--- src/rtl/pwm_pkg.sv ---
// pwm_pkg: shared constants and types for the PWM ramp scheduler.
//   NUM_CH_DEF / DUTY_W_DEF / DIV_W_DEF : default channel count and widths
//   CH_W                                : channel-index width (cmd_ch)
//   ch_state_e                          : per-channel FSM states
package pwm_pkg;
   localparam int NUM_CH_DEF = 3;
   localparam int DUTY_W_DEF = 8;
   localparam int DIV_W_DEF  = 8;
   localparam int CH_W       = $clog2(NUM_CH_DEF);

   typedef enum logic {
      ST_IDLE = 1'b0,
      ST_RAMP = 1'b1
   } ch_state_e;
endpackage

--- src/rtl/pwm_ramp_channel.sv ---
// pwm_ramp_channel: one channel's ramp FSM, interval counter and stepper.
//   clk, reset_n       : clock, async active-low reset
//   load_i             : accept a new command for this channel
//   target_i/step_i/div_i : command fields
//   period_complete_i  : PWM period boundary pulse
//   duty_o             : current duty value (changes only on period boundaries)
//   busy_o             : ramp in progress
//   done_o             : one-cycle pulse when the target is reached
module pwm_ramp_channel
   import pwm_pkg::*;
#(
   parameter int DUTY_W = DUTY_W_DEF,
   parameter int DIV_W  = DIV_W_DEF
) (
   input  logic              clk,
   input  logic              reset_n,
   input  logic              load_i,
   input  logic [DUTY_W-1:0] target_i,
   input  logic [DUTY_W-1:0] step_i,
   input  logic [DIV_W-1:0]  div_i,
   input  logic              period_complete_i,
   output logic [DUTY_W-1:0] duty_o,
   output logic              busy_o,
   output logic              done_o
);

   ch_state_e         state_q, state_d;
   logic [DUTY_W-1:0] duty_q, duty_d;
   logic [DUTY_W-1:0] tgt_q, tgt_d;
   logic [DUTY_W-1:0] step_q, step_d;
   logic [DIV_W-1:0]  div_q, div_d;
   logic [DIV_W-1:0]  cnt_q, cnt_d;
   logic              done_q, done_d;

   // Distance to target, one bit wider so the compare against step is exact.
   logic              up;
   logic [DUTY_W:0]   diff;

   always_comb begin
      up   = (tgt_q > duty_q);
      diff = up ? ({1'b0, tgt_q} - {1'b0, duty_q})
                : ({1'b0, duty_q} - {1'b0, tgt_q});
   end

   always_comb begin
      state_d = state_q;
      duty_d  = duty_q;
      tgt_d   = tgt_q;
      step_d  = step_q;
      div_d   = div_q;
      cnt_d   = cnt_q;
      done_d  = 1'b0;

      // A load takes priority over a coincident period pulse, so that pulse
      // is not counted toward the new ramp. Preemption keeps duty_q as-is.
      if (load_i) begin
         tgt_d  = target_i;
         step_d = step_i;
         div_d  = div_i;
         cnt_d  = div_i;
         if (target_i == duty_q) begin
            state_d = ST_IDLE;
            done_d  = 1'b1;
         end else begin
            state_d = ST_RAMP;
         end
      end else if (state_q == ST_RAMP && period_complete_i) begin
         if (cnt_q != '0) begin
            cnt_d = cnt_q - 1'b1;
         end else begin
            cnt_d = div_q;
            // Final step lands exactly on target; no overshoot or wrap.
            if (step_q == '0 || diff <= {1'b0, step_q}) begin
               duty_d  = tgt_q;
               state_d = ST_IDLE;
               done_d  = 1'b1;
            end else if (up) begin
               duty_d = duty_q + step_q;
            end else begin
               duty_d = duty_q - step_q;
            end
         end
      end
   end

   always_ff @(posedge clk or negedge reset_n) begin
      if (!reset_n) begin
         state_q <= ST_IDLE;
         duty_q  <= '0;
         tgt_q   <= '0;
         step_q  <= '0;
         div_q   <= '0;
         cnt_q   <= '0;
         done_q  <= 1'b0;
      end else begin
         state_q <= state_d;
         duty_q  <= duty_d;
         tgt_q   <= tgt_d;
         step_q  <= step_d;
         div_q   <= div_d;
         cnt_q   <= cnt_d;
         done_q  <= done_d;
      end
   end

   assign duty_o = duty_q;
   assign busy_o = (state_q == ST_RAMP);
   assign done_o = done_q;

endmodule

--- src/rtl/pwm_ramp_scheduler.sv ---
// pwm_ramp_scheduler: per-channel duty ramp sequencer for the PWM controller.
//   clk, reset_n    : clock, async active-low reset
//   cmd_valid/ready : command handshake (ready high whenever out of reset)
//   cmd_ch          : channel index; out-of-range commands are dropped
//   cmd_target/step/div : ramp target, step size (0 = jump), periods per step - 1
//   period_complete : timer pulse; duty changes only on this pulse
//   duty_out        : packed duty values, channel i at [DUTY_W*i +: DUTY_W]
//   busy / done     : per-channel ramp active / reached-target pulse
//   cmd_err         : pulse for an accepted out-of-range command
module pwm_ramp_scheduler
   import pwm_pkg::*;
#(
   parameter int NUM_CH = NUM_CH_DEF,
   parameter int DUTY_W = DUTY_W_DEF,
   parameter int DIV_W  = DIV_W_DEF
) (
   input  logic                     clk,
   input  logic                     reset_n,
   input  logic                     cmd_valid,
   output logic                     cmd_ready,
   input  logic [CH_W-1:0]          cmd_ch,
   input  logic [DUTY_W-1:0]        cmd_target,
   input  logic [DUTY_W-1:0]        cmd_step,
   input  logic [DIV_W-1:0]         cmd_div,
   input  logic                     period_complete,
   output logic [NUM_CH*DUTY_W-1:0] duty_out,
   output logic [NUM_CH-1:0]        busy,
   output logic [NUM_CH-1:0]        done,
   output logic                     cmd_err
);

   localparam logic [CH_W:0] NUM_CH_L = (CH_W+1)'(NUM_CH);

   logic                           cmd_ready_q;
   logic                           cmd_err_q, cmd_err_d;
   logic                           accept;
   logic [NUM_CH-1:0]              load;
   logic [NUM_CH-1:0][DUTY_W-1:0]  duty_w;

   assign accept    = cmd_valid & cmd_ready_q;
   assign cmd_err_d = accept && ({1'b0, cmd_ch} >= NUM_CH_L);

   // cmd_ready comes up one edge after reset release and then stays high.
   always_ff @(posedge clk or negedge reset_n) begin
      if (!reset_n) begin
         cmd_ready_q <= 1'b0;
         cmd_err_q   <= 1'b0;
      end else begin
         cmd_ready_q <= 1'b1;
         cmd_err_q   <= cmd_err_d;
      end
   end

   for (genvar i = 0; i < NUM_CH; i++) begin : g_ch
      assign load[i] = accept && (cmd_ch == CH_W'(i));

      pwm_ramp_channel #(
         .DUTY_W (DUTY_W),
         .DIV_W  (DIV_W)
      ) u_ch (
         .clk               (clk),
         .reset_n           (reset_n),
         .load_i            (load[i]),
         .target_i          (cmd_target),
         .step_i            (cmd_step),
         .div_i             (cmd_div),
         .period_complete_i (period_complete),
         .duty_o            (duty_w[i]),
         .busy_o            (busy[i]),
         .done_o            (done[i])
      );
   end

   assign duty_out  = duty_w;
   assign cmd_ready = cmd_ready_q;
   assign cmd_err   = cmd_err_q;

endmodule

--- config.mk ---
export PLATFORM = asap7
export DESIGN_NAME = pwm_ramp_scheduler
export DESIGN_NICKNAME = d
export VERILOG_FILES = /design/src/rtl/pwm_pkg.sv /design/src/rtl/pwm_ramp_channel.sv /design/src/rtl/pwm_ramp_scheduler.sv
export SDC_FILE = /design/constraint.sdc
export NUM_CORES = 1
export LEC_CHECK = 0
export ABC_CLOCK_PERIOD_IN_PS = 560
export BUFFER_PORTS_ARGS = -buffer_cell BUFx2_ASAP7_75t_R
export CORE_MARGIN = 3
export CORE_UTILIZATION = 45
export CORNER = BC
export DETAILED_ROUTE_END_ITERATION = 8
export HOLD_SLACK_MARGIN = 15.0
export PLACE_DENSITY_LB_ADDON = 0.08
export RECOVER_POWER = 25
export SLEW_MARGIN = 10
export SYNTH_ARGS = -nofsm -noshare
export SYNTH_HDL_FRONTEND = slang
export SYNTH_SLANG_ARGS = --single-unit
--- constraint.sdc ---
# times in ps, capacitances in fF
create_clock -name clk -period 560 [get_ports clk]
set_input_delay 84 -clock clk [delete_from_list [all_inputs] [get_ports clk]]
set_output_delay 84 -clock clk [all_outputs]
set_load 2 [all_outputs]
### Word-level counts from Yosys, hierarchy flattened

Cells that the tools add are included.

* $add $sub $neg: 15
* $lt $le $gt $ge: 7
* equality and inequality tests: 8
* mux-type cells: 48
* bitwise logic cells: 7
* reduce and logical (&&, ||, !) cells: 29

Operator list (count)
* $mux 8: 15
* $sub 8x8->9: 6
* $mux 1: 30
* $le 9x8->1: 3
* $mux 9: 3
* $add 8x8->8: 3
* $eq 8x8->1: 3
* $gt 8x8->1: 3
* $logic_not 8->1: 3
* $reduce_bool 8->1: 3
* $sub 8x1->8 const B: 3
* $sub 8x8->8: 3
* $reduce_and 3->1: 6
* $reduce_bool 2->1: 6
* $logic_and 1x1->1: 7
* $ne 2x1->1 const B: 3
* $not 1->1: 6
* $logic_or 1x1->1: 3
* $eq 2x1->1 const B: 1
* $eq 2x2->1 const B: 1
* $ge 2x2->1 const B: 1
* $logic_not 2->1: 1
* $and 1x1->1: 1

* register bits: 128
* bits of input ports: 30
* output and inout bits: 32
* word-level logic and storage cells: 137

### Depth between registers and ports, before layout

Gate-level depths: netlist of run 1.

* depth after elaboration: 8
* gate-level depth with buffers: 23
* mapped depth without buffers: 21

### Hierarchy

Synthesis of run 1 repeated with hierarchy kept, for this count alone.

* cells, all modules: 1226
* area, all modules: 164.331 µm²

By module, submodules not included
* pwm_ramp_channel: instances 3, cells an instance 405, area each 54.281 µm², sequential area each 15.921 µm²
* pwm_ramp_scheduler: instances 1, cells an instance 11, area each 1.487 µm², sequential area each 0.758 µm²

### Worst setup path before layout of run 1

No wires, ideal clock.

* path type: reg-to-reg
* from: register g_ch[0].u_ch.duty_q[1]
* to: register g_ch[0].u_ch.duty_q[7]
* setup time: 4.9 ps
* arrival time: 535.5 ps
* data required time: 555.1 ps
* path slack: 19.6 ps
* stages on the path, launching flop included: 23
* buffers on the path: 3
* period minus slack after synthesis: 540.4 ps
* cells stage by stage: DFFASRHQNx1 -> INVx1 -> FAx1 -> INVx1 -> MAJx2 -> OA211x2 -> BUFx3 -> AOI21x1 -> BUFx2 -> AND2x2 -> XNOR2x2 -> FAx1 -> FAx1 -> INVx1 -> OR3x1 -> AO21x1 -> AND3x1 -> OA211x2 -> BUFx3 -> MAJx2 -> OA33x2 -> OR4x1 -> AO31x2

* longest elaborated chain between the ends: 5
* elaborated cells between the ends (all ways): 10
* classes of those cells: add/sub (4); order compare (2); mux (3); reduce/logical (1)

RTL lines
* start, declared: RTL line pwm_ramp_channel.sv:28 `logic [DUTY_W-1:0] duty_q, duty_d;`
* start signal, assigned: RTL line pwm_ramp_channel.sv:97 `duty_q <= duty_d;`
* $sub 8x8->9, or another cell as far along: RTL line pwm_ramp_channel.sv:42 `: ({1'b0, duty_q} - {1'b0, tgt_q});`
* $mux 9: RTL line pwm_ramp_channel.sv:41 `diff = up ? ({1'b0, tgt_q} - {1'b0, duty_q})`
* $le 9x8->1: RTL line pwm_ramp_channel.sv:73 `if (step_q == '0 || diff <= {1'b0, step_q}) begin`
* $logic_or 1x1->1: RTL line pwm_ramp_channel.sv:73
* $mux 8 *: RTL line pwm_ramp_channel.sv:73

Every way passes the cells marked *; elsewhere a longest branch is shown, timed or not.
A chain may end at the register's enable or synchronous reset.

### Worst setup path after layout of run 1

* from: register g_ch[2].u_ch.tgt_q[0]
* to: register g_ch[2].u_ch.duty_q[7]

* longest elaborated chain between the ends: 5
* elaborated cells between the ends (all ways): 8
* classes of those cells: add/sub (2); order compare (2); mux (3); reduce/logical (1)

RTL lines
* start, declared: RTL line pwm_ramp_channel.sv:29 `logic [DUTY_W-1:0] tgt_q, tgt_d;`
* start signal, assigned: RTL line pwm_ramp_channel.sv:98 `tgt_q <= tgt_d;`
* $sub 8x8->9, or another cell as far along: RTL line pwm_ramp_channel.sv:42
* $mux 9: RTL line pwm_ramp_channel.sv:41
* $le 9x8->1: RTL line pwm_ramp_channel.sv:73
* $logic_or 1x1->1: RTL line pwm_ramp_channel.sv:73
* $mux 8 *: RTL line pwm_ramp_channel.sv:73
* end signal, assigned: RTL line pwm_ramp_channel.sv:97
* end, declared: RTL line pwm_ramp_channel.sv:28

Marked as above.

==> metrics.yaml, run 1 <==
status: "completed"
worst_pin_slew_ps: 268
cap_violations: 0
p_leak_nw: 115
grtUsagem4_pct: 2.57
maxSlewHeadroom_pct: 16.3
ant_nets: 0
final_util_pct: 49.5
synth-simple-area-share_pct: 26.2
use_m3_pct: 16.1
nets: 1586
ys_types: 51
required_ps: 619
grt_max_degree: 78
synth_fa_ha_area_share_pct: 3.47
path_clk_slew_ps: 12
critPathLaunchType: "flop"
dieArea_um2: 683
m4_length_um: 477
crit_arrival_ps: 584
root_buffer: "BUFx4"
synth_comb_area_leader: "compound AO/OA/AOI/OAI gates"
drt_wl_total_um: 4640
syn_to_final_growth_pct: 7.40
peakVddDrop_mv: 4.15
wl_m3_um: 2290
n_antenna_cell: 0
setup_viol: 0
finalCritPeriodShare_pct: 93.8
place.port_buffers: 61
globalRoute.totalOverflow: 0
synth-xor-area-share_pct: 9.07
cts_setup_buffers: 0
drc_errors: 0
setup-tns-final_ps: 0
coreArea_um2: 396
via_per_inst: 8.21
synth_ff_type: "DFFASRHQNx1"
ctsLongestPathBuffers: 2
numCtsBuffers: 17
via_count: 14000
rsz0062_at_grt: "no"
yosysSeqAreaShare_pct: 26.6
dp.final_hpwl_um: 3500
drt-initial-drc-count: 395
cts_tree: "done"
skew_ps: 6.23
use_m2_pct: 19.0
critPathKind: "reg2reg"
synth_seq_cells: 128
timing.final.max_slew_violations: 0
r2r_start: "g_ch[2].u_ch.tgt_q[0]$_DFFE_PN0P_"
post-place-ws_ps: 42.1
crit_start: "g_ch[2].u_ch.tgt_q[0]$_DFFE_PN0P_"
async_flop_share_pct: 100
die_x_um: 26.1
clock_sinks: 128
dr.pass1.iters: 4
hold_buffers: 0
initial_core_util_pct: 46.1
drive_above_1_share_pct: 32.2
wl_per_cell_um: 2.73
hold_path_startpoint: "cmd_ch[1]"
fmax_mhz: 1900
grt_first_pass_wirelength_um: 6970
placed_area_um2: 191
final_cell_mix: "AO21x1 (130), TIEHIx1 (129), DFFASRHQNx1 (128)"
place_congestion: 0.580
die-height_um: 26.1
grt.total_usage_pct: 8.01
end_kind: "flop"
finalWorstSetupSlack_ps: 34.9
fin_hold_ws_ps: 35.6
synth_area_um2: 183
io_pins: 62
insertion_delay_ps: 67
busiest_layer: "M2"
yosys_warnings: 1
htree_levels: 4
num_rows: 73
wl_m2_um: 1830
crit_path_max_fanout: 4
period_needed_ps: 525
hold_class: "in2reg"
synth_compound_area_share_pct: 27.0
final_common_cell: "AO21x1"
finalInstanceArea_um2: 196
hold_violations: 0
syn_area_per_cell_um2: 0.130
powerDensity_nw_per_um2: 16600
grt_pass1_vias: 12300
cts.repair.resized: 0
syn_inst: 1405
## report_power, final
group / leakage (nW) / total, mW / switching, mW / internal [mW]
Clock: 4.54 / 0.375 / 0.160 / 0.215
Combinational: 95.5 / 2.29 / 1.16 / 1.12
Sequential: 14.5 / 0.588 / 0.166 / 0.423
## cell usage after synthesis, types with 3 or more instances
| master | number | area (um2) |
|---|---|---|
| AO31x2 | 8 | 1.87 |
| OA21x2 | 39 | 3.98 |
| OAI22x1 | 4 | 0.583 |
| XNOR2x2 | 54 | 8.66 |
| AOI22x1 | 5 | 0.729 |
| BUFx2 | 65 | 4.74 |
| AOI221x1 | 21 | 4.29 |
| OA31x2 | 4 | 0.875 |
| AO211x2 | 11 | 2.57 |
| OR3x1 | 51 | 4.46 |
| NOR2x1 | 47 | 4.11 |
| AO21x1 | 130 | 11.4 |
| AOI211x1 | 21 | 3.67 |
| INVx2 | 10 | 0.583 |
| OR2x2 | 13 | 1.14 |
| BUFx3 | 12 | 1.05 |
| NOR3x1 | 3 | 0.481 |
| XOR2x2 | 46 | 7.38 |
| AND5x1 | 12 | 1.40 |
| INVx1 | 119 | 5.21 |
| AND2x2 | 106 | 9.27 |
| XNOR2x1 | 3 | 0.525 |
| MAJx2 | 25 | 3.28 |
| BUFx6f | 7 | 1.02 |
| AO221x1 | 27 | 3.94 |
| OAI21x1 | 15 | 1.75 |
| FAx1 | 15 | 3.06 |
| AND4x1 | 35 | 3.57 |
| BUFx4f | 9 | 1.05 |
| OA211x2 | 54 | 6.30 |
| NAND2x1 | 106 | 9.27 |
| AO32x1 | 11 | 1.28 |
| AOI21x1 | 26 | 3.03 |
| OR4x1 | 25 | 2.55 |
| AO22x1 | 15 | 1.97 |
| AND3x1 | 85 | 7.44 |
| DFFASRHQNx1 | 128 | 48.5 |
| OR5x1 | 8 | 0.933 |
| NAND3x1 | 12 | 1.92 |
## area by class of cell
type | count | area, um2
repair buffers | 82 | 6.27
well taps | 146 | 4.26
fillers | 2152 | 200
tie cells | 129 | 5.64
inverters | 132 | 6.04
clock inverters | 10 | 1.11
multi-input cells | 1051 | 120
flip-flops and latches | 128 | 48.5
clock buffers | 22 | 4.14
## per-stage QoR
step | std cells | power [mW]
4_1_cts | 1700 | 3.25
6_report | 1700 | 3.25
5_1_grt | 1700 | 3.37
3_5_place_dp | 1668 | 2.87
3_3_place_gp | 1668 | 2.86
2_1_floorplan | 1533 | 2.66
## sequential cells by signal, summed over array words and instances, names as in the netlist
name and cells:
g_ch.u_ch.tgt_q 24, g_ch.u_ch.step_q 24, g_ch.u_ch.busy_o 3, cmd_ready 1, g_ch.u_ch.cnt_q 24, g_ch.u_ch.done_o 3
g_ch.u_ch.duty_o 24, g_ch.u_ch.div_q 24, cmd_err 1
## cell families after synthesis
logic type                 Yosys count
AOI/OAI and AO/OA                  398
adders and majority gates           40
other                                1
and+or+nand+nor                    510
DFF                                128
xor gates and xnor gates           103
buffers and inverters              225
## routing by layer
layer | share of wire, % | up-vias
M7 | 0 | -
M2 | 39 | 7955
M4 | 10 | 71
M6 | 0 | 0
M3 | 49 | 803
M1 | - | 5123
M5 | 1.0 | 0
## worst max-delay path, cell delays in order, from the launching register on
cell         delay (ps)
DFFASRHQNx1          52
INVx1                16
NAND2x1              18
FAx1                 29
INVx1                26
AOI221x1             26
OR5x1                44
AO21x1               22
AND2x2               16
XNOR2x2              22
FAx1                 18
FAx1                 30
INVx1                18
AND2x2               19
OA211x2              26
AOI211x1             11
OR3x1                20
AOI211x1             18
OA21x2               24
OA21x2               17
OR4x1                28
AO31x2               16
## path summary, 6_finish.rpt
path	end	slack [ps]	cells past startpoint
worst min register to register	g_ch[0].u_ch.busy_o$_DFFE_PN0P_	47	1
max in group asynchronous	g_ch[1].u_ch.cnt_q[7]$_DFFE_PN0P_	347	2
worst min-delay path	cmd_err$_DFF_PN0_	36	2
worst max-delay path	g_ch[2].u_ch.duty_o[7]$_DFFE_PN0P_	35	21
worst max register to register	g_ch[2].u_ch.duty_o[7]$_DFFE_PN0P_	35	21
min in group asynchronous	g_ch[0].u_ch.duty_o[5]$_DFFE_PN0P_	40	1
(Power assumes the default switching activity.)
==> run 2, diff against run 1 <==
--- a/config.mk
+++ b/config.mk
@@ -8,7 +8,7 @@
 export ABC_CLOCK_PERIOD_IN_PS = 560
 export BUFFER_PORTS_ARGS = -buffer_cell BUFx2_ASAP7_75t_R
 export CORE_MARGIN = 3
-export CORE_UTILIZATION = 45
+export CORE_UTILIZATION = 30
 export CORNER = BC
 export DETAILED_ROUTE_END_ITERATION = 8
 export HOLD_SLACK_MARGIN = 15.0
==> run 2 against run 1 <==
Register-to-register slack worse by 5 ps; flip-flop and latch count unchanged; die area up 38%; via count up 1.3%; global-route usage down 1.4 points; highest routed layer unchanged; fmax down 0.94%; count of clock-buffer cells in the layout unchanged.
==> metrics.yaml, run 2 (synthesis gave the netlist of run 1 again) <==
via_per_inst: 8.11  # -1.1%
finalInstanceArea_um2: 199  # +1.7%
power.share.sequential_pct: 17.1  # -1.0 points
final_cell_mix: "AO21x1 (130), TIEHIx1 (129), DFFASRHQNx1 (128)"
grt_pass1_vias: 12400  # +0.81%
worstPathCellList: "INVx1 -> NAND2x1 -> FAx1 -> INVx1 -> AOI221x1 -> OR5x1 -> AO21x1 -> AND2x2 -> XNOR2x2 -> FAx1 -> FAx1 -> INVx1 -> AND2x2 -> OA211x2 -> AOI211x1 -> OR3x1 -> AOI211x1 -> OA21x2 -> OA21x2 -> OR4x1 -> AO31x2"
io_pins: 62  # unchanged
grt.total_usage_pct: 6.65  # -1.4 points
drc_errors: 0  # unchanged
ant_nets: 0  # unchanged
via_count: 14100  # +1.3%
p_total_mw: 3.40  # +4.6%
regToRegSetupSlack_ps: 30  # -5 ps
drive_above_1_share_pct: 32.6  # +0.35 points
p_sw_mw: 1.54  # +3.4%
nets: 1594  # +0.50%
crit_arrival_ps: 585  # about the same
crit_slowest_cell: "DFFASRHQNx1"
end_kind: "flop"
crit_path_max_fanout: 4  # unchanged
finalCritPeriodShare_pct: 94.7  # +0.89 points
critPathLaunchType: "flop"
clockPowerShare_pct: 14.5  # +3.0 points
grt_max_degree: 79  # +1.3%
n_antenna_cell: 0  # unchanged
status: "completed"
rsz0062_at_grt: "no"
grt_first_pass_wirelength_um: 7690  # +10%
coreArea_um2: 598  # +51%
place.port_buffers: 61  # unchanged
post-place-ws_ps: 38.5  # -3.63 ps
dieArea_um2: 940  # +38%
cts_setup_buffers: 0  # unchanged
dp.final_hpwl_um: 3960  # +13%
syn_to_final_growth_pct: 9.28
die_x_um: 30.7  # +17%
path_clk_slew_ps: 10  # -2 ps
place_congestion: 0.564  # -2.8%
skew_ps: 8.63  # +2.40 ps
placed_area_um2: 193  # +0.89%
finalWorstSetupSlack_ps: 29.9  # -4.99 ps
drt_wl_total_um: 5270  # +14%
rr_endpoint: "g_ch[2].u_ch.duty_o[7]$_DFFE_PN0P_"
final_common_cell: "AO21x1"
r2r_cells: 21  # unchanged
setup_viol: 0  # unchanged
peakVddDrop_mv: 3.20  # -23%
period_needed_ps: 530  # +4.99 ps
hold_class: "in2reg"
clock_sinks: 128  # unchanged
fin_hold_ws_ps: 38.3  # +2.77 ps
cts.repair.resized: 0  # unchanged
hold_violations: 0  # unchanged
hold_buffers: 0  # unchanged
dr.pass1.iters: 5  # +1
worst_pin_slew_ps: 297  # +29.7 ps
drt-initial-drc-count: 324  # -18%
die-height_um: 30.7  # +17%
comb_power_share_pct: 68.3  # -2.1 points
critPathKind: "reg2reg"
insertion_delay_ps: 64  # -2 ps
path_buf_inv: 3  # unchanged
numCtsBuffers: 17  # unchanged
final_util_pct: 33.3  # -16 points
r2r_start: "g_ch[2].u_ch.tgt_q[0]$_DFFE_PN0P_"
worst_path_largest_cell_delay_ps: 50  # about the same
cp-endpoint: "g_ch[2].u_ch.duty_o[7]$_DFFE_PN0P_"
maxSlewHeadroom_pct: 7.04  # -9.3 points
fmax_mhz: 1890  # -0.94%
powerDensity_nw_per_um2: 17000  # +2.8%
path_delay_family: "compound AO/OA/AOI/OAI gates"
final_cells: 1742  # +2.5%
htree_levels: 4  # unchanged
crit_start: "g_ch[2].u_ch.tgt_q[0]$_DFFE_PN0P_"
timing.final.max_slew_violations: 0  # unchanged
initial_core_util_pct: 30.5  # -16 points
power_switching_share_pct: 45.3  # -0.49 points
globalRoute.totalOverflow: 0  # unchanged
p_int_mw: 1.86  # +5.5%
required_ps: 615  # -4 ps
p_leak_nw: 117  # +2.4%
dp.cells: 1710  # +2.5%
root_buffer: "BUFx8"
cp_num_cells: 21  # unchanged
setup-tns-final_ps: 0  # unchanged
ctsLongestPathBuffers: 2  # unchanged
cap_violations: 0  # unchanged
cts_tree: "done"
num_rows: 90  # +23%
wl_per_cell_um: 3.03  # +11%
run 2: cell types whose count changed in the layout (fill, tap and decap cells not counted), moves of 3 or more:
cell     previous run  this run
BUFx16f             0        16
BUFx3              20        28
BUFx10             16         0
BUFx2              63        66
BUFx8               4         1
INVx3               6         3
INVx4               1         4
run 2: how the worst min path moves through the flow:
stage                                         start  slack [ps]  cells after the start                              end
floorplan           g_ch[0].u_ch.busy_o$_DFFE_PN0P_          44                      1  g_ch[0].u_ch.busy_o$_DFFE_PN0P_
global placement    g_ch[0].u_ch.busy_o$_DFFE_PN0P_          45                      1  g_ch[0].u_ch.busy_o$_DFFE_PN0P_
detailed placement  g_ch[2].u_ch.busy_o$_DFFE_PN0P_          45                      1  g_ch[2].u_ch.busy_o$_DFFE_PN0P_
CTS                                       cmd_ch[1]          32                      2                cmd_err$_DFF_PN0_
global route                              cmd_ch[1]          35                      2                cmd_err$_DFF_PN0_
finish                                    cmd_ch[1]          38                      2                cmd_err$_DFF_PN0_
run 2: layer usage:
metal  track usage [%]  up-vias  routed length (um)
M1                   -     5142                   -
M4                1.99       76                 366
M5                1.25        0                  91
M2                15.6     8326                2240
M7                   0        -                   0
M6                   0        0                   0
M3                13.3      592                2570
run 2: power by group through the flow:
stage | combinational (mW) | clock (mW) | sequential [mW]
6_report | 2.32 | 0.494 | 0.583
5_1_grt | 2.43 | 0.514 | 0.592
4_1_cts | 2.33 | 0.502 | 0.583
3_5_place_dp | 2.32 | 0 | 0.587
3_3_place_gp | 2.33 | 0 | 0.589
2_1_floorplan | 2.14 | 0 | 0.518
run 2: cell type report:
| type | count | area, um2 |
|---|---|---|
| Timing Repair Buffer | 90 | 6.97 |
| Clock inverter | 10 | 1.15 |
| Tie cell | 129 | 5.64 |
| Clock buffer | 22 | 5.83 |
| Fill cell | 2969 | 399 |
| Sequential cell | 128 | 48.5 |
| Tap cell | 180 | 5.25 |
| Inverter | 132 | 6.04 |
| Multi-Input combinational cell | 1051 | 120 |
==> run 3, diff against run 2 <==
--- a/config.mk
+++ b/config.mk
@@ -7,8 +7,9 @@
 export LEC_CHECK = 0
 export ABC_CLOCK_PERIOD_IN_PS = 560
 export BUFFER_PORTS_ARGS = -buffer_cell BUFx2_ASAP7_75t_R
+export CORE_ASPECT_RATIO = 0.75
 export CORE_MARGIN = 3
-export CORE_UTILIZATION = 30
+export CORE_UTILIZATION = 63
 export CORNER = BC
 export DETAILED_ROUTE_END_ITERATION = 8
 export HOLD_SLACK_MARGIN = 15.0
==> run 3 against run 2 <==
Die area shrank 43%; final area decreased by 1.9%; highest routed layer unchanged; first-iteration DRC count rose by 67%; sequential power grew 1%; critical endpoint is now g_ch[1].u_ch.duty_o[7]$_DFFE_PN0P_; largest power group unchanged.
==> metrics.yaml, run 3 (synthesis gave the netlist of run 1 again) <==
numCtsBuffers: 17  # unchanged
final_util_pct: 69.8  # +36 points
syn_to_final_growth_pct: 7.24
root_buffer: "BUFx4"
worstPathCellList: "INVx1 -> NAND2x1 -> FAx1 -> INVx1 -> AO211x2 -> AND4x2 -> OR2x2 -> AO21x1 -> XNOR2x2 -> FAx1 -> OR3x1 -> AND2x2 -> AND5x1 -> OA21x2 -> AO31x2 -> MAJx2 -> MAJx2 -> XNOR2x2 -> AND4x1 -> AOI211x1"
grt_first_pass_wirelength_um: 6650  # -14%
dieArea_um2: 532  # -43%
maxSlewHeadroom_pct: 0.327  # -6.7 points
seqCellArea_um2: 48.5  # unchanged
ant_nets: 0  # unchanged
critPathKind: "reg2reg"
cap_violations: 0  # unchanged
via_per_inst: 8.68  # +6.9%
crit_arrival_ps: 573  # -12 ps
crit_path_max_fanout: 12  # +8
peakVddDrop_mv: 5.45  # +70%
die_x_um: 25.7  # -16%
required_ps: 606  # -9 ps
worst_path_largest_cell_delay_ps: 54  # +4 ps
rsz0062_at_grt: "no"
fill_cells: 1501  # -49%
globalRoute.totalOverflow: 0  # unchanged
n_antenna_cell: 0  # unchanged
post-place-ws_ps: 41.2  # +2.70 ps
grt_pass1_vias: 12300  # -0.91%
hold_class: "in2async"
end_kind: "flop"
dp.final_hpwl_um: 3330  # -16%
drc_errors: 0  # unchanged
via_count: 14400  # +1.8%
insertion_delay_ps: 64  # about the same
cts.repair.resized: 0  # unchanged
die-height_um: 20.7  # -32%
powerDensity_nw_per_um2: 16700  # -1.9%
period_needed_ps: 527  # -2.84 ps
setup-tns-final_ps: 0  # unchanged
skew_ps: 5.56  # -3.07 ps
crit_slowest_cell: "DFFASRHQNx1"
num_rows: 53  # -41%
multi_input_area_um2: 120  # unchanged
htree_levels: 4  # unchanged
hold_buffers: 0  # unchanged
path_clk_slew_ps: 14  # +4 ps
final_cells: 1658  # -4.8%
p_leak_nw: 115  # -2.1%
wl_per_cell_um: 2.62  # -13%
coreArea_um2: 281  # -53%
place_congestion: 0.596  # +5.7%
finalCritPeriodShare_pct: 94.2  # -0.51 points
grt_max_degree: 92  # +16%
drive_above_1_share_pct: 32.2  # -0.43 points
critPathLaunchType: "flop"
cts_setup_buffers: 0  # unchanged
dp.cells: 1626  # -4.9%
drt-initial-drc-count: 541  # +67%
setup_viol: 0  # unchanged
io_pins: 62  # unchanged
finalWorstSetupSlack_ps: 32.7  # +2.84 ps
ctsLongestPathBuffers: 2  # unchanged
worst_pin_slew_ps: 319  # +21.5 ps
final_cell_mix: "AO21x1 (130), TIEHIx1 (129), DFFASRHQNx1 (128)"
dr.pass1.iters: 4  # -1
fmax_mhz: 1900  # +0.54%
initial_core_util_pct: 65.1  # +35 points
nets: 1584  # -0.63%
crit_start: "g_ch[1].u_ch.tgt_q[0]$_DFFE_PN0P_"
clock_sinks: 128  # unchanged
cts_tree: "done"
final_common_cell: "AO21x1"
timing.final.max_slew_violations: 0  # unchanged
hold_violations: 0  # unchanged
grt.total_usage_pct: 9.43  # +2.8 points
status: "completed"
place.port_buffers: 61  # unchanged
r2r_start: "g_ch[1].u_ch.tgt_q[0]$_DFFE_PN0P_"
drt_wl_total_um: 4340  # -18%
[run 3: report_power, final]
part | total (mW) | leakage, nW | switching (mW) | internal [mW]
combinational | 2.29 | 95.3 | 1.17 | 1.12
sequential | 0.589 | 14.5 | 0.166 | 0.423
clock | 0.397 | 5.02 | 0.163 | 0.234
[run 3: path summary, 6_finish.rpt]
kind / slack, ps / cells after the start / end
max in group asynchronous: 320 / 2 / g_ch[1].u_ch.busy_o$_DFFE_PN0P_
worst max-delay path: 33 / 20 / g_ch[1].u_ch.duty_o[7]$_DFFE_PN0P_
min in group clk: 39 / 2 / g_ch[1].u_ch.step_q[2]$_DFFE_PN0P_
worst min register to register: 47 / 1 / g_ch[0].u_ch.busy_o$_DFFE_PN0P_
worst min-delay path: 36 / 1 / g_ch[0].u_ch.step_q[1]$_DFFE_PN0P_
worst max register to register: 33 / 20 / g_ch[1].u_ch.duty_o[7]$_DFFE_PN0P_
[run 3: per-stage QoR]
stage / total power, mW / hold WS [ps] / instance area [um2]
after floorplan: 2.66 / 43.5 / 188
after global placement: 2.83 / 45.3 / 190
after detailed placement: 2.85 / 45.7 / 190
after CTS: 3.25 / 28.3 / 196
after global routing: 3.37 / 35.9 / 196
final: 3.27 / 36.0 / 196
[run 3: cell type report]
class | instances | area share (%)
multi-input cells | 1051 | 61.3
flip-flops and latches | 128 | 24.8
repair buffers | 80 | 3.11
inverters | 132 | 3.08
tie cells | 129 | 2.88
clock buffers | 22 | 2.26
well taps | 106 | 1.58
clock inverters | 10 | 0.953
[run 3: critical path: cells and delay by family, from the launching register on]
kind,cells,cell delay [ps]
adder cells (fa/ha/maj),4,100
buffers and inverters,2,41
flip-flops,1,54
XOR/XNOR,2,52
AO/OA/AOI/OAI,5,88
AND/OR/NAND/NOR,7,171
[run 3: layer usage]
layer	GRT usage (%)	vias to the layer above	routed length, um
M1	-	5121	-
M2	23.3	7880	1530
M3	18.0	1302	2020
M4	3.09	86	724
M5	1.31	0	69
M6	0	0	0
M7	0	-	0
